### config.mk
export PLATFORM = ihp-sg13g2
export DESIGN_NAME = core_bus_agent
export DESIGN_NICKNAME = d
export VERILOG_FILES = /design/src/rtl/bus_pkg.sv /design/src/rtl/snoop_responder.sv /design/src/rtl/core_bus_agent.sv
export SDC_FILE = /design/constraint.sdc
export NUM_CORES = 1
export LEC_CHECK = 0
export ABC_AREA = 0
export BUFFER_PORTS_ARGS = -buffer_cell sg13g2_buf_2
export CORE_UTILIZATION = 40
export CTS_BUF_LIST = sg13g2_buf_2 sg13g2_buf_4 sg13g2_buf_8
export DETAILED_ROUTE_END_ITERATION = 12
export HOLD_SLACK_MARGIN = 0.06
export PLACE_DENSITY = 0.76
export SYNTH_ARGS = -nofsm -noshare
export SYNTH_HDL_FRONTEND = slang
export SYNTH_SLANG_ARGS = --single-unit
### constraint.sdc
create_clock -name clk -period 2.02 [get_ports clk]
set_clock_uncertainty 0.05 [all_clocks]
set_input_delay 0.404 -clock clk [delete_from_list [all_inputs] [get_ports clk]]
set_output_delay 0.404 -clock clk [all_outputs]
set_load 0.1 [all_outputs]
### src/rtl/bus_pkg.sv
// bus_pkg: bus operation encodings and agent FSM states shared by bus and cache controllers
package bus_pkg;
  typedef enum logic [1:0] {
    OP_NONE = 2'b00,
    OP_RD   = 2'b01,
    OP_RDX  = 2'b10,
    OP_UPGR = 2'b11
  } bus_op_t;
  typedef enum logic [2:0] {
    ST_IDLE,
    ST_REQ,
    ST_ISSUE,
    ST_WAIT,
    ST_DONE
  } agent_state_t;
endpackage

### src/rtl/snoop_responder.sv
// snoop_responder: gates snoops of the other core's broadcasts and registers the L1 hit/flush response
module snoop_responder
  import bus_pkg::*;
#(
  parameter int ADDR_W = 32,
  parameter int DATA_W = 32
) (
  input  logic              clk,
  input  logic              reset,
  input  logic              grant,
  input  logic [1:0]        bus_operation_in,
  input  logic [ADDR_W-1:0] bus_address_in,
  input  logic              snoop_hit,
  input  logic              snoop_dirty,
  input  logic [DATA_W-1:0] snoop_data,
  output logic              snoop_valid,
  output logic [1:0]        snoop_op,
  output logic [ADDR_W-1:0] snoop_addr,
  output logic              cache_hit_out,
  output logic              flush_out,
  output logic [DATA_W-1:0] bus_data_out
);
  logic hit_d, flush_d;
  logic hit_q, flush_q;
  logic [DATA_W-1:0] data_d, data_q;
  // A broadcast is snooped only when it is not our own granted transaction
  always_comb begin
    snoop_valid = reset && !grant && bus_operation_in != OP_NONE;
    snoop_op    = snoop_valid ? bus_operation_in : OP_NONE;
    snoop_addr  = snoop_valid ? bus_address_in : '0;
    hit_d       = snoop_valid && snoop_hit;
    flush_d     = hit_d && snoop_dirty;
    data_d      = flush_d ? snoop_data : '0;
  end
  // The response lives for exactly one cycle after each snoop lookup
  always_ff @(posedge clk or negedge reset) begin
    if (!reset) begin
      hit_q   <= 1'b0;
      flush_q <= 1'b0;
      data_q  <= '0;
    end else begin
      hit_q   <= hit_d;
      flush_q <= flush_d;
      data_q  <= data_d;
    end
  end
  assign cache_hit_out = hit_q;
  assign flush_out     = flush_q;
  assign bus_data_out  = data_q;
endmodule

### src/rtl/core_bus_agent.sv
// core_bus_agent: turns L1 miss/upgrade requests into arbitrated bus operations and answers remote snoops
module core_bus_agent
  import bus_pkg::*;
#(
  parameter int ADDR_W   = 32,
  parameter int DATA_W   = 32,
  parameter int RESP_LAT = 2
) (
  input  logic              clk,
  input  logic              reset,
  input  logic              cache_req_valid,
  input  logic [1:0]        cache_req_op,
  input  logic [ADDR_W-1:0] cache_req_addr,
  output logic              cache_req_ready,
  output logic              cache_resp_valid,
  output logic [DATA_W-1:0] cache_resp_data,
  output logic              cache_resp_shared,
  output logic              req_core,
  input  logic              grant,
  output logic [1:0]        bus_operation_out,
  output logic [ADDR_W-1:0] bus_address_out,
  output logic [DATA_W-1:0] bus_data_out,
  output logic              flush_out,
  output logic              cache_hit_out,
  input  logic [1:0]        bus_operation_in,
  input  logic [ADDR_W-1:0] bus_address_in,
  input  logic [DATA_W-1:0] bus_data_in,
  input  logic              cache_hit_in,
  output logic              snoop_valid,
  output logic [1:0]        snoop_op,
  output logic [ADDR_W-1:0] snoop_addr,
  input  logic              snoop_hit,
  input  logic              snoop_dirty,
  input  logic [DATA_W-1:0] snoop_data
);
  localparam logic [3:0] LAT_M1 = 4'(RESP_LAT - 1);
  agent_state_t state_d, state_q;
  bus_op_t req_op, op_q, bus_op_q;
  logic [ADDR_W-1:0] addr_q, bus_addr_q;
  logic [DATA_W-1:0] resp_data_q;
  logic [3:0] cnt_q;
  logic ready_q, req_q, resp_valid_q, resp_shared_q;
  assign req_op = bus_op_t'(cache_req_op);
  // Next state; losing grant mid-operation falls back to REQ so the latched op retries
  always_comb begin
    state_d = state_q;
    unique case (state_q)
      ST_IDLE:  state_d = cache_req_valid && req_op != OP_NONE ? ST_REQ : ST_IDLE;
      ST_REQ:   state_d = grant ? ST_ISSUE : ST_REQ;
      ST_ISSUE: state_d = !grant ? ST_REQ : (op_q == OP_UPGR ? ST_DONE : ST_WAIT);
      ST_WAIT:  state_d = !grant ? ST_REQ : (cnt_q == LAT_M1 ? ST_DONE : ST_WAIT);
      ST_DONE:  state_d = ST_IDLE;
      default:  state_d = ST_IDLE;
    endcase
  end
  // State, request latch, latency counter and outputs registered from the next state
  always_ff @(posedge clk or negedge reset) begin
    if (!reset) begin
      state_q       <= ST_IDLE;
      op_q          <= OP_NONE;
      addr_q        <= '0;
      cnt_q         <= '0;
      ready_q       <= 1'b0;
      req_q         <= 1'b0;
      bus_op_q      <= OP_NONE;
      bus_addr_q    <= '0;
      resp_valid_q  <= 1'b0;
      resp_data_q   <= '0;
      resp_shared_q <= 1'b0;
    end else begin
      state_q      <= state_d;
      ready_q      <= state_d == ST_IDLE;
      req_q        <= state_d inside {ST_REQ, ST_ISSUE, ST_WAIT};
      bus_op_q     <= state_d == ST_ISSUE ? op_q : OP_NONE;
      bus_addr_q   <= state_d == ST_ISSUE ? addr_q : '0;
      resp_valid_q <= state_d == ST_DONE;
      cnt_q        <= state_q == ST_WAIT && grant ? cnt_q + 4'd1 : 4'd0;
      if (state_q == ST_IDLE && state_d == ST_REQ) begin
        op_q   <= req_op;
        addr_q <= cache_req_addr;
      end
      if (state_q == ST_WAIT && state_d == ST_DONE) begin
        resp_data_q   <= bus_data_in;
        resp_shared_q <= cache_hit_in;
      end
      if (state_q == ST_ISSUE && state_d == ST_DONE) begin
        resp_data_q   <= '0;
        resp_shared_q <= cache_hit_in;
      end
    end
  end
  assign cache_req_ready   = ready_q;
  assign req_core          = req_q;
  assign bus_operation_out = bus_op_q;
  assign bus_address_out   = bus_addr_q;
  assign cache_resp_valid  = resp_valid_q;
  assign cache_resp_data   = resp_data_q;
  assign cache_resp_shared = resp_shared_q;
  snoop_responder #(
    .ADDR_W(ADDR_W),
    .DATA_W(DATA_W)
  ) u_snoop (
    .clk              (clk),
    .reset            (reset),
    .grant            (grant),
    .bus_operation_in (bus_operation_in),
    .bus_address_in   (bus_address_in),
    .snoop_hit        (snoop_hit),
    .snoop_dirty      (snoop_dirty),
    .snoop_data       (snoop_data),
    .snoop_valid      (snoop_valid),
    .snoop_op         (snoop_op),
    .snoop_addr       (snoop_addr),
    .cache_hit_out    (cache_hit_out),
    .flush_out        (flush_out),
    .bus_data_out     (bus_data_out)
  );
endmodule

### ihp-sg13g2_excerpts/config.mk
# Some lines of ihp-sg13g2/config.mk
# The design's config.mk overrides what is set with ?=.
export DONT_USE_CELLS += \
sg13g2_lgcp_1 \
sg13g2_sighold \
sg13g2_slgcp_1 \
sg13g2_dfrbp_2
export IO_PLACER_V ?= Metal2
export IO_PLACER_H ?= Metal3
export MIN_ROUTING_LAYER    ?= Metal2
export MAX_ROUTING_LAYER    ?= Metal5
### ihp-sg13g2_excerpts/tech.lef
# Some lines of ihp-sg13g2/lef/sg13g2_tech.lef
LAYER Metal2
  TYPE ROUTING ;
  DIRECTION VERTICAL ;
  PITCH 0.48 ;
  WIDTH 0.20 ;
END Metal2
LAYER Metal3
  TYPE ROUTING ;
  DIRECTION HORIZONTAL ;
  PITCH 0.42 ;
  WIDTH 0.20 ;
END Metal3
LAYER Metal4
  TYPE ROUTING ;
  DIRECTION VERTICAL ;
  PITCH 0.48 ;
  WIDTH 0.20 ;
END Metal4
LAYER Metal5
  TYPE ROUTING ;
  DIRECTION HORIZONTAL ;
  PITCH 0.42 ;
  WIDTH 0.20 ;
END Metal5
# Some lines of ihp-sg13g2/lef/sg13g2_stdcell.lef
SITE CoreSite
  CLASS CORE ;
  SIZE 0.48 BY 3.78 ;
END CoreSite
### ihp-sg13g2_excerpts/setRC.tcl
# Some lines of ihp-sg13g2/setRC.tcl
# kohm/um and pF/um, for estimates until the routed wires are extracted.
set_layer_rc -layer Metal2 -resistance 2.53519E-03 -capacitance 1.69121E-04
set_layer_rc -layer Metal3 -resistance 1.54329E-03 -capacitance 1.82832E-04
set_layer_rc -layer Metal4 -resistance 6.31424E-04 -capacitance 1.66454E-04
set_layer_rc -layer Metal5 -resistance 6.84051E-04 -capacitance 8.57431E-05
set_wire_rc -signal -resistance 2.07259E-03 -capacitance 1.73072E-04
set_wire_rc -clock -resistance 2.48603E-03 -capacitance 1.44812E-04
### ihp-sg13g2_excerpts/cells.lib
/* An excerpt, not the whole library; the values are those that the flow read. Cells: for some kinds
   of gate, the type with the most instances after synthesis (run 1). Some cells of the worst setup
   path after layout (run 1) are included. Some of that path's arcs have their delay table, with
   only the index points near the path's slews and loads. Other cells, attributes and tables are
   omitted. */
/* ihp-sg13g2/lib/sg13g2_stdcell_typ_1p20V_25C.lib */
library (sg13g2_stdcell_typ_1p20V_25C) {
  delay_model : table_lookup;
  capacitive_load_unit (1,pf);
  leakage_power_unit : "1pW";
  time_unit : "1ns";
  voltage_unit : "1V";
  input_threshold_pct_fall : 50;
  input_threshold_pct_rise : 50;
  nom_temperature : 25;
  nom_voltage : 1.2;
  output_threshold_pct_fall : 50;
  output_threshold_pct_rise : 50;
  slew_lower_threshold_pct_fall : 20;
  slew_lower_threshold_pct_rise : 20;
  slew_upper_threshold_pct_fall : 80;
  slew_upper_threshold_pct_rise : 80;
  operating_conditions (sg13g2_stdcell_typ_1p20V_25C) {
    process : 1;
    temperature : 25;
    voltage : 1.2;
  }
  lu_table_template (TIMING_DELAY_7x7ds1) {
    variable_1 : input_net_transition;
    variable_2 : total_output_net_capacitance;
  }
  cell (sg13g2_and2_1) {
    area : 9.072;
    cell_leakage_power : 137.61;
    pin (X) {
      direction : "output";
      function : "(A*B)";
      timing () {
        related_pin : "B";
        timing_sense : positive_unate;
        timing_type : combinational;
        cell_rise (TIMING_DELAY_7x7ds1) {
          index_1 ("0.0186, 0.0966, 0.174");
          index_2 ("0.001, 0.0234, 0.039");
          values ( \
            "0.0708644, 0.139707, 0.183297", \
            "0.101782, 0.171414, 0.21506", \
            "0.12286, 0.19369, 0.237393" \
          );
        }
      }
    }
    pin (A) {
      direction : "input";
      capacitance : 0.00254256;
      rise_capacitance : 0.00254437;
      fall_capacitance : 0.00254074;
    }
    pin (B) {
      direction : "input";
      capacitance : 0.00253612;
      rise_capacitance : 0.0025895;
      fall_capacitance : 0.00248274;
    }
  }
  cell (sg13g2_buf_1) {
    area : 7.2576;
    pin (X) {
      direction : "output";
      function : "A";
      timing () {
        related_pin : "A";
        timing_sense : positive_unate;
        timing_type : combinational;
        cell_rise (TIMING_DELAY_7x7ds1) {
          index_1 ("0.0186, 0.0966, 0.174");
          index_2 ("0.0234, 0.039, 0.0648");
          values ( \
            "0.115315, 0.158891, 0.230819", \
            "0.149228, 0.192875, 0.26469", \
            "0.170779, 0.214343, 0.286279" \
          );
        }
      }
    }
    pin (A) {
      direction : "input";
      capacitance : 0.00226339;
      rise_capacitance : 0.00229273;
      fall_capacitance : 0.00223405;
    }
  }
  cell (sg13g2_buf_16) {
    area : 45.36;
    pin (X) {
      direction : "output";
      function : "A";
      timing () {
        related_pin : "A";
        timing_sense : positive_unate;
        timing_type : combinational;
        cell_rise (TIMING_DELAY_7x7ds1) {
          index_1 ("0.0186, 0.0966");
          index_2 ("0.001, 0.3744");
          values ( \
            "0.0559696, 0.129942", \
            "0.09361, 0.168776" \
          );
        }
      }
    }
    pin (A) {
      direction : "input";
      capacitance : 0.0170499;
      rise_capacitance : 0.0173358;
      fall_capacitance : 0.016764;
    }
  }
  cell (sg13g2_buf_2) {
    area : 9.072;
    pin (X) {
      direction : "output";
      function : "A";
      timing () {
        related_pin : "A";
        timing_sense : positive_unate;
        timing_type : combinational;
        cell_rise (TIMING_DELAY_7x7ds1) {
          index_1 ("0.0186, 0.0966");
          index_2 ("0.001, 0.0468");
          values ( \
            "0.0560683, 0.126202", \
            "0.0935084, 0.164723" \
          );
        }
      }
    }
    pin (A) {
      direction : "input";
      capacitance : 0.00261926;
      rise_capacitance : 0.002663;
      fall_capacitance : 0.00257552;
    }
  }
  cell (sg13g2_dfrbpq_1) {
    area : 48.9888;
    cell_leakage_power : 510.516;
    pin (Q) {
      direction : "output";
      function : "IQ";
    }
    pin (CLK) {
      direction : "input";
      capacitance : 0.00276968;
      rise_capacitance : 0.00296935;
      fall_capacitance : 0.00253673;
    }
    pin (D) {
      direction : "input";
      capacitance : 0.00141962;
      rise_capacitance : 0.00140953;
      fall_capacitance : 0.00142972;
    }
    pin (RESET_B) {
      direction : "input";
      capacitance : 0.00508666;
      rise_capacitance : 0.00509659;
      fall_capacitance : 0.00507838;
    }
    ff (IQ,IQN) {
      clear : "RESET_B'";
      clocked_on : "CLK";
      next_state : "D";
    }
  }
  cell (sg13g2_inv_1) {
    area : 5.4432;
    cell_leakage_power : 63.0032;
    pin (Y) {
      direction : "output";
      function : "!(A)";
    }
    pin (A) {
      direction : "input";
      capacitance : 0.00286745;
      rise_capacitance : 0.0029192;
      fall_capacitance : 0.00281571;
    }
  }
  cell (sg13g2_mux2_1) {
    area : 18.144;
    cell_leakage_power : 246.339;
    pin (X) {
      direction : "output";
      function : "(!S*A0)+(S*A1)";
    }
    pin (A0) {
      direction : "input";
      capacitance : 0.00278055;
      rise_capacitance : 0.00282301;
      fall_capacitance : 0.00273808;
    }
    pin (A1) {
      direction : "input";
      capacitance : 0.00288461;
      rise_capacitance : 0.0029269;
      fall_capacitance : 0.00284232;
    }
    pin (S) {
      direction : "input";
      capacitance : 0.00505031;
      rise_capacitance : 0.00509659;
      fall_capacitance : 0.00500403;
    }
  }
  cell (sg13g2_nand2_1) {
    area : 7.2576;
    cell_leakage_power : 81.2456;
    pin (Y) {
      direction : "output";
      function : "!(A*B)";
    }
    pin (A) {
      direction : "input";
      capacitance : 0.00288593;
      rise_capacitance : 0.00292764;
      fall_capacitance : 0.00284422;
    }
    pin (B) {
      direction : "input";
      capacitance : 0.00297812;
      rise_capacitance : 0.00309603;
      fall_capacitance : 0.0028602;
    }
  }
  cell (sg13g2_nor2b_1) {
    area : 9.072;
    pin (Y) {
      direction : "output";
      function : "!(A+!B_N)";
      timing () {
        related_pin : "B_N";
        timing_sense : positive_unate;
        timing_type : combinational;
        cell_rise (TIMING_DELAY_7x7ds1) {
          index_1 ("0.0186, 0.0966, 0.174");
          index_2 ("0.001, 0.0234");
          values ( \
            "0.0718906, 0.203199", \
            "0.105429, 0.236985", \
            "0.126989, 0.258726" \
          );
        }
      }
    }
    pin (A) {
      direction : "input";
      capacitance : 0.00292348;
      rise_capacitance : 0.00299738;
      fall_capacitance : 0.00284958;
    }
    pin (B_N) {
      direction : "input";
      capacitance : 0.00226593;
      rise_capacitance : 0.00229613;
      fall_capacitance : 0.00223574;
    }
  }
}
## Use of the excerpt's cells after synthesis (run 1)

Instances and area:

| cell | number | area (µm²) |
|---|---|---|
| dfrbpq_1 | 144 | 7054.4 |
| and2_1 | 101 | 916.3 |
| nand2_1 | 37 | 268.5 |
| mux2_1 | 35 | 635.0 |
| inv_1 | 33 | 179.6 |
| buf_2 | 11 | 99.8 |
| buf_1 | 11 | 79.8 |
| nor2b_1 | 3 | 27.2 |
| types not in the excerpt (12) | 68 | 642.3 |
| all cells | 443 | 9903.0 |

## Worst setup path after layout (run 1), arc by arc

With extracted wires. A load is pins plus wire; the timer also models wire resistance, so a delay can differ from the table's value at that load.

- Path type: input to output
- Arrival at the input port: 0.4040 ns

Arc by arc:

| cell | pins | edges | input wire delay (ns) | input transition (ns) | fanout | load capacitance (pF) | arc delay (ns) | output arrival (ns) |
|---|---|---|---|---|---|---|---|---|
| buf_2 | A -> X | rise -> rise | 0.0002 | 0.0004 | 2 | 0.0149 | 0.0685 | 0.4727 |
| nor2b_1 | B_N -> Y | rise -> rise | 0.0003 | 0.0400 | 2 | 0.0113 | 0.1412 | 0.6142 |
| nor2b_1 | B_N -> Y | rise -> rise | 0.0002 | 0.1086 | 2 | 0.0067 | 0.1423 | 0.7567 |
| buf_1 | A -> X | rise -> rise | 0.0001 | 0.0724 | 8 | 0.0327 | 0.1643 | 0.9210 |
| buf_1 | A -> X | rise -> rise | 0.0004 | 0.1390 | 8 | 0.0326 | 0.1868 | 1.1082 |
| and2_1 | B -> X | rise -> rise | 0.0001 | 0.1390 | 1 | 0.0208 | 0.1752 | 1.2835 |
| buf_16 | A -> X | rise -> rise | 0.0003 | 0.0954 | 1 | 0.1042 | 0.1129 | 1.3967 |

- Arrival time: 1.3985 ns
- Required time: 1.5660 ns
- Setup slack: 0.1675 ns

==> impl_metrics.json, run 1 <==
{
  "outcome": "finished, violations left",
  "violations": "fanout limit",
  "wl_metal4_um": 245,
  "switchingPower_uw": 3473,
  "synth_top_area_share_pct": 71.23,
  "hold_path_class": "input pin to register",
  "placed_area_um2": 13990,
  "hold_depth": 2,
  "slew_headroom_pct": 83.43,
  "worst-endpoint-required_ns": 1.57,
  "maxCapViolCount": 0,
  "crit_slowest_cell": "buf_1",
  "firstDrtPassIters": 4,
  "worstReg2RegEnd": "bus_address_out[10]$_DFF_PN0_",
  "drive_above_1_share_pct": 40.24,
  "finalHoldViolations": 0,
  "cp_num_buf_inv": 4,
  "tritoncts.num_buffers": 49,
  "drt_iter0_drc": 132,
  "min_from": "snoop_data[16]",
  "crit_type": "input pin to output pin",
  "worstReg2RegStart": "cache_resp_valid$_DFF_PN0_",
  "syn_area_um2": 9903,
  "dieArea_um2": 37000,
  "irDropWorstVdd_uv": 8457,
  "grt_max_degree": 17,
  "grt_pass1_vias": 4591,
  "placed_cells": 760,
  "numPortBuffers": 277,
  "crit_arrival_ns": 1.40,
  "cp_cell_sequence": "buf_2 -> nor2b_1 -> nor2b_1 -> buf_1 -> buf_1 -> and2_1 -> buf_16",
  "pwr-share-comb_pct": 28.4,
  "post_drt_wl_per_cell_um": 29.06,
  "synth_top_cell_by_area": "dfrbpq_1",
  "period_share_pct": 91.71,
  "stdcell_count": 825,
  "drt_wl_total_um": 23970,
  "synth.avg_cell_area_um2": 22.35,
  "min_to": "u_snoop.bus_data_out[16]$_DFF_PN0_",
  "vias": 4104,
  "cts_hold_buf": 0,
  "crit_family": "buffers and inverters",
  "taps": 0,
  "die_y_um": 192.3,
  "hpwl_um": 19600,
  "htreeDepth": 5,
  "rsz0062_at_grt": "false",
  "track_usage_pct": 8.595,
  "crit_fanout": 8,
  "initial_core_util_pct": 40.71,
  "power.density_nw_per_um2": 733.2,
  "internal_power_uw": 7699,
  "seqPwrFrac_pct": 47.4,
  "rrSetupSlack_ns": 0.55,
  "synthTopCellsByCount": "dfrbpq_1, and2_1, nand2_1, mux2_1, inv_1",
  "cellLeakagePower_uw": 0.7304,
  "setup_viol": 0,
  "tritoncts": "done",
  "synthFlopType": "dfrbpq_1",
  "startpoint_type": "input pin",
  "grt_overflow": 0,
  "finalPower_uw": 11170,
  "pwr-share-clk_pct": 24.2,
  "utilization_pct": 62.64,
  "die_width_um": 192.3,
  "vias_per_cell": 4.975,
  "core_um2": 24330,
  "slew_violations": 0,
  "drv_fanout": 1,
  "synth_warnings": 1,
  "drc": 0,
  "cp-end-kind": "output pin",
  "critPathMaxStageDelay_ns": 0.19,
  "grt_pass1_wl_um": 34870,
  "route.layer.metal2.wl_um": 11960,
  "clockBufferDepth": 3,
  "post-route-cell-area_um2": 15240,
  "clock-root-buffer": "buf_8",
  "cts_sinks": 144,
  "io_pins": 278,
  "tightest_slew_ns": 0.4154,
  "gp_congestion": 0.6466,
  "synthTopCellsByArea": "dfrbpq_1, and2_1, mux2_1",
  "clk_pin_slew_ns": 0.03,
  "yosysUniqueCellTypes": 20,
  "holdWs_ns": 0.2036,
  "ff2ff_path_depth": 5,
  "synth_cells": 443,
  "synth_most_common_cell": "dfrbpq_1",
  "n_antenna_cell": 0,
  "cts-resized-gates": 0,
  "ys_ff_latch": 144,
  "ant_nets": 0,
  "period_needed_ns": 1.853,
  "seq_area_frac_synth_pct": 71.23,
  "clk_latency_ns": 0.30,
  "area_delta_synth_final_pct": 53.87,
  "syn_nets": 582,
  "nNetsFinal": 950,
  "core.rowCount": 41,
  "wl_metal3_um": 11770,
  "fmax_mhz": 539.8,
  "cts_setup_buffers": 0,
  "antenna_found_initial": 0,
  "power_switching_share_pct": 31.09
}
[cells by family (layout without fill, tap and decap cells)]
logic type                after synthesis  after routing  synth area share, %
and+or+nand+nor                       172            172                15.23
DFF                                   144            144                71.23
buffers and inverters                  55            437                3.628
AOI/OAI and AO/OA                      35             35                3.206
muxes                                  35             35                6.413
xor gates and xnor gates                2              2               0.2931
[worst max path at each step]
stage                                           end  cells after the start   from  slack, ns
floorplan                            snoop_addr[13]                      5  reset      -0.02
finish                               snoop_addr[21]                      7  reset       0.17
CTS                                  snoop_addr[21]                      7  reset       0.17
global route                         snoop_addr[21]                      7  reset       0.05
global placement                     snoop_addr[23]                      7  reset       0.19
detailed placement  cache_resp_data[14]$_DFFE_PN0P_                      6  reset       0.18
[state kept, by name (all words and copies together), names as in the netlist]
signal and count:
bus_address_out 32, u_snoop.flush_out 1, cnt_q 4, cache_req_ready 1
cache_resp_shared 1, state_q 2, cache_resp_valid 1, u_snoop.bus_data_out 32
addr_q 32, req_core 1, cache_resp_data 32, op_q 2
u_snoop.cache_hit_out 1, bus_operation_out 2
[metrics by stage]
stage          setup WS (ns)  setup TNS (ns)
2_1_floorplan       -0.01938         -0.1550
3_3_place_gp          0.1911               0
3_5_place_dp          0.1760               0
4_1_cts               0.1659               0
5_1_grt              0.05117               0
6_report              0.1675               0
[cells in the final DEF (no fill, tap or decap)]
cell type    n
o21ai_1     32
buf_8       51
and2_1     101
or2_1        5
nand2b_1     4
mux2_1      35
nand2_1     37
nor3_1       4
a21oi_1      3
nand3b_1     1
nor4_2       1
buf_1       57
nand3_1      3
nor2_1       8
buf_2      245
buf_16      35
nor2b_1      3
xor2_1       2
and3_1       2
inv_1       49
dfrbpq_1   144
nor4_1       3
[routing by layer]
layer	part of all wire (%)	global-route usage (%)
Metal3	49	14.95
Metal4	1.0	0.2170
Metal5	0	0
Metal2	50	19.64
[layout make-up]
cell class                 count  area [µm²]
timing repair buffer         339        4271
inverter                      33       179.6
multi-input combinational    244        2489
clock inverter                16       87.09
sequential                   144        7054
fill                        1139        9088
clock buffer                  49        1156
[power by group through the flow]
stage / clock network [µW] / registers [µW] / logic [µW]
3_3_place_gp: 0 / 5300 / 3160
4_1_cts: 2740 / 5310 / 3200
2_1_floorplan: 0 / 6950 / 713
5_1_grt: 2890 / 5360 / 3310
6_report: 2700 / 5300 / 3170
3_5_place_dp: 0 / 5330 / 3180
[worst reg2reg max path: cells and delay by family (launching register included)]
kind	cells	stage delay (ns)
buffers and inverters	2	0.39
and+or+nand+nor	3	0.67
DFF	1	0.24
(Power assumes the default switching activity.)
==> run 2: changes to the inputs <==
Clock period 2.02 ns to 2.15 ns, I/O delays scaled along.
==> run 2 against run 1 <==
The flow still finishes with violations (fanout limit). Power shrank 6.1%. Utilization shrank 0.58 points. Routed wire length is essentially flat. Non-clock buffer count shrank 5. Sequential share of layout area grew 0.43 points. Clock-buffer cell count is the same. Sequential cell count is the same. Hold slack gained 0.010 ns. Combinational power shrank 6%. Register-to-register slack gained 0.12 ns.
==> impl_metrics.json, run 2 (synthesis results as in run 1) <==
{
  "holdWs_ns": 0.2137,
  "dieArea_um2": 37000,
  "drive_above_1_share_pct": 40.24,
  "clk_pin_slew_ns": 0.02,
  "maxCapViolCount": 0,
  "cp_num_buf_inv": 4,
  "pwr-share-comb_pct": 28.4,
  "die_width_um": 192.3,
  "critPathMaxStageDelay_ns": 0.18,
  "crit_family": "buffers and inverters",
  "hpwl_um": 19700,
  "worst-endpoint-required_ns": 1.67,
  "startpoint_type": "input pin",
  "nNetsFinal": 945,
  "drt_iter0_drc": 146,
  "grt_overflow": 0,
  "fin_tns_setup_ns": 0,
  "violations": "fanout limit",
  "numPortBuffers": 277,
  "clk_latency_ns": 0.30,
  "switchingPower_uw": 3263,
  "cp-end-kind": "output pin",
  "cts_sinks": 144,
  "placed_area_um2": 13850,
  "vias_per_cell": 4.935,
  "finalPower_uw": 10490,
  "crit_arrival_ns": 1.46,
  "tritoncts": "done",
  "seqPwrFrac_pct": 47.4,
  "crit_slowest_cell": "nor2b_1",
  "rrSetupSlack_ns": 0.67,
  "critPathLaunch": "reset",
  "core_um2": 24330,
  "initial_core_util_pct": 40.71,
  "power_switching_share_pct": 31.10,
  "cellLeakagePower_uw": 0.7325,
  "clock-root-buffer": "buf_8",
  "tightest_slew_ns": 0.4180,
  "gp_congestion": 0.6613,
  "internal_power_uw": 7227,
  "vias": 4047,
  "tritoncts.num_buffers": 49,
  "taps": 0,
  "setup_viol": 0,
  "drv_fanout": 1,
  "final_common_cell": "buf_2",
  "outcome": "finished, violations left",
  "slew_violations": 0,
  "drc": 0,
  "cts_setup_buffers": 0,
  "period_share_pct": 90.42,
  "grt_pass1_wl_um": 34260,
  "worstReg2RegStart": "cache_resp_valid$_DFF_PN0_",
  "slew_headroom_pct": 83.33,
  "hold_path_class": "register to register",
  "n_antenna_cell": 0,
  "crit_fanout": 8,
  "rsz0062_at_grt": "false",
  "io_pins": 278,
  "antenna_found_initial": 0,
  "crit_type": "input pin to output pin",
  "cp_cell_sequence": "buf_2 -> nor2b_1 -> nor2b_1 -> buf_1 -> buf_1 -> and2_1 -> buf_16",
  "period_needed_ns": 1.944,
  "grt_pass1_vias": 4511,
  "post_drt_wl_per_cell_um": 29.23,
  "cts-resized-gates": 0,
  "fmax_mhz": 514.4,
  "area_delta_synth_final_pct": 52.44,
  "ant_nets": 0,
  "firstDrtPassIters": 4,
  "min_from": "addr_q[22]$_DFFE_PN0P_",
  "htreeDepth": 5,
  "irDropWorstVdd_uv": 5702,
  "die_y_um": 192.3,
  "power.density_nw_per_um2": 694.9,
  "cts_hold_buf": 0,
  "grt_max_degree": 17,
  "post-route-cell-area_um2": 15100,
  "drt_wl_total_um": 23970,
  "track_usage_pct": 8.508,
  "core.rowCount": 41,
  "final_cell_mix": "buf_2, dfrbpq_1, and2_1, buf_1",
  "pwr-share-clk_pct": 24.2,
  "finalHoldViolations": 0,
  "clockBufferDepth": 3
}
==> run 2: changes by cell type in the layout (fill, tap and decap cells not counted), sizes merged <==
| cell | change |
|---|---|
| buf | -5 |
==> run 2: power by group through the flow <==
| stage | clock network, µW | logic [µW] | registers (µW) |
|---|---|---|---|
| floorplan | 0 | 670 | 6530 |
| global placement | 0 | 2970 | 4980 |
| detailed placement | 0 | 2990 | 5010 |
| CTS | 2580 | 3000 | 4980 |
| global route | 2710 | 3110 | 5030 |
| finish | 2540 | 2980 | 4970 |
==> run 2: metal layers <==
metal   global-route usage [%]  routed length (µm)
Metal2                   19.44               12070
Metal3                   14.88               11720
Metal4                  0.1085                 179
Metal5                       0                   0
==> run 2: path summary, 6_finish.rpt <==
check,to,cells after the start
max in group asynchronous,u_snoop.bus_data_out[22]$_DFF_PN0_,6
worst max-delay path,snoop_addr[15],7
min in group asynchronous,addr_q[7]$_DFFE_PN0P_,1
worst min-delay path,bus_address_out[22]$_DFF_PN0_,1
worst max register to register,cache_resp_data[14]$_DFFE_PN0P_,7
worst min register to register,bus_address_out[22]$_DFF_PN0_,1
==> run 2: stage by stage <==
step | worst slack [ns] | util (%) | std cells
2_1_floorplan | 0.05862 | - | 443
3_3_place_gp | 0.1762 | 56.95 | 755
3_5_place_dp | 0.1609 | 56.95 | 755
4_1_cts | 0.1980 | 62.06 | 820
5_1_grt | 0.1086 | 62.06 | 820
6_report | 0.2060 | 62.06 | 820
==> run 2: final cells by class <==
class / instances / area (µm²)
clock buffers: 49 / 1156
clock inverters: 16 / 87.09
fillers: 1163 / 9230
inverters: 33 / 179.6
multi-input cells: 244 / 2489
flip-flops and latches: 144 / 7054
repair buffers: 334 / 4130
==> run 3: changes to the inputs <==
Settings changed: CAP_MARGIN set to 0, REMOVE_ABC_BUFFERS set to 1.
==> run 3 against run 2 <==
The flow still finishes with violations (fanout limit). Non-clock buffer count shrank 2. Via count grew 2.2%. Sequential share of layout area increased by 0.79 points. Power decreased by 0.27%. Utilization down 1.0 points. First-iteration DRC count decreased by 11%. Cell count shrank 0.24%. Critical path depth did not move. Sequential cell count stayed put. Worst setup slack better by 0.028 ns. Die area is the same. Clock-buffer cell count stayed put. Largest cell class unchanged. Largest power group unchanged.
==> impl_metrics.json, run 3 (synthesis results as in run 1) <==
{
  "outcome": "finished, violations left",
  "violations": "fanout limit",
  "fmax_mhz": 521.8,
  "clk_pin_slew_ns": 0.03,
  "io_pins": 278,
  "drv_fanout": 1,
  "track_usage_pct": 8.372,
  "numPortBuffers": 277,
  "drt_iter0_drc": 130,
  "period_share_pct": 89.14,
  "tritoncts": "done",
  "vias": 4137,
  "place_ws_ns": 0.2156,
  "taps": 0,
  "cts_sinks": 144,
  "clock-root-buffer": "buf_8",
  "timing.final.ws_setup_ns": 0.2335,
  "firstDrtPassIters": 4,
  "cellLeakagePower_uw": 0.7304,
  "min_to": "bus_address_out[26]$_DFF_PN0_",
  "startpoint_type": "input pin",
  "pwr-share-comb_pct": 28.2,
  "die_y_um": 192.3,
  "cts_setup_buffers": 0,
  "nNetsFinal": 943,
  "worstReg2RegStart": "cache_resp_valid$_DFF_PN0_",
  "slew_violations": 0,
  "crit_fanout": 8,
  "power.density_nw_per_um2": 704.7,
  "cts_hold_buf": 0,
  "setup_viol": 0,
  "post-route-cell-area_um2": 14850,
  "antenna_found_initial": 0,
  "grt_overflow": 0,
  "clockBufferDepth": 3,
  "tightest_slew_ns": 0.2331,
  "rsz0062_at_grt": "false",
  "cp_cell_sequence": "buf_2 -> nor2b_1 -> nor2b_1 -> buf_1 -> buf_1 -> and2_1 -> buf_16",
  "vias_per_cell": 5.057,
  "critPathMaxStageDelay_ns": 0.19,
  "core.rowCount": 41,
  "power_switching_share_pct": 31.06,
  "drt_wl_total_um": 23390,
  "pwr-share-clk_pct": 24.3,
  "crit_type": "input pin to output pin",
  "ff2ff_path_depth": 7,
  "initial_core_util_pct": 40.71,
  "hold_depth": 1,
  "grt_pass1_vias": 4550,
  "tritoncts.num_buffers": 49,
  "gp_congestion": 0.6565,
  "grt_pass1_wl_um": 34330,
  "htreeDepth": 5,
  "grt_max_degree": 17,
  "drc": 0,
  "min_from": "addr_q[26]$_DFFE_PN0P_",
  "final_cell_mix": "buf_2, dfrbpq_1, and2_1, buf_8, buf_1",
  "internal_power_uw": 7211,
  "area_delta_synth_final_pct": 49.91,
  "clk_latency_ns": 0.30,
  "irDropWorstVdd_uv": 10610,
  "worstReg2RegEnd": "cache_resp_data[6]$_DFFE_PN0P_",
  "crit_arrival_ns": 1.44,
  "critPathLaunch": "reset",
  "switchingPower_uw": 3250,
  "hold_path_class": "register to register",
  "drive_above_1_share_pct": 40.59,
  "seqPwrFrac_pct": 47.5,
  "post_drt_wl_per_cell_um": 28.59,
  "cp-end-kind": "output pin",
  "period_needed_ns": 1.916,
  "slew_headroom_pct": 90.71,
  "die_width_um": 192.3,
  "crit_slowest_cell": "buf_1",
  "core_um2": 24330,
  "ant_nets": 0,
  "hpwl_um": 18900,
  "finalHoldViolations": 0,
  "rrSetupSlack_ns": 0.67,
  "maxCapViolCount": 0,
  "placed_area_um2": 13600,
  "cts-resized-gates": 0,
  "n_antenna_cell": 0,
  "dieArea_um2": 37000,
  "worst-endpoint-required_ns": 1.67,
  "final_common_cell": "buf_2"
}
## run 3: final cells by class
| cell class | instances | area, µm² |
|---|---|---|
| flip-flops and latches | 144 | 7054 |
| clock inverters | 16 | 87.09 |
| clock buffers | 49 | 1156 |
| repair buffers | 332 | 3879 |
| fillers | 1223 | 9480 |
| multi-input cells | 244 | 2489 |
| inverters | 33 | 179.6 |
## run 3: worst max-delay path: cells and delay by family
kind,cells,cell delay (ns)
buffers and inverters,4,0.53
AND/OR/NAND/NOR,3,0.46
## run 3: how the worst max path moves through the flow
stage	endpoint	slack, ns	depth (start not counted)
6_report	snoop_addr[13]	0.23	7
5_1_grt	snoop_addr[13]	0.13	7
4_1_cts	snoop_addr[21]	0.24	7
3_5_place_dp	addr_q[17]$_DFFE_PN0P_	0.22	6
3_3_place_gp	cache_resp_data[10]$_DFFE_PN0P_	0.27	6
2_1_floorplan	req_core$_DFF_PN0_	-1.14	3
## run 3: stage by stage
stage / TNS (ns) / hold WS [ns] / instances / utilization, % / total power (µW)
after floorplan: -78.43 / 0.2041 / 421 / - / 7244
after global placement: 0 / 0.2073 / 753 / 55.92 / 7929
after detailed placement: 0 / 0.2090 / 753 / 55.92 / 7964
after CTS: 0 / 0.2097 / 818 / 61.03 / 10530
after global routing: 0 / 0.1957 / 818 / 61.03 / 10820
final: 0 / 0.2138 / 818 / 61.03 / 10460
## run 3: per-layer routing
layer	track usage [%]	part of all wire (%)	wire length, µm
Metal2	20.59	54	12740
Metal3	13.58	45	10450
Metal4	0	0.87	203
Metal5	0	0	0
## run 3: power by group through the flow
stage                     Combinational, µW  Sequential, µW  Clock (µW)
after floorplan                         714            6530           0
after global placement                 2950            4980           0
after detailed placement               2970            5000           0
after CTS                              2980            4970        2570
after global routing                   3080            5030        2710
final                                  2950            4960        2540
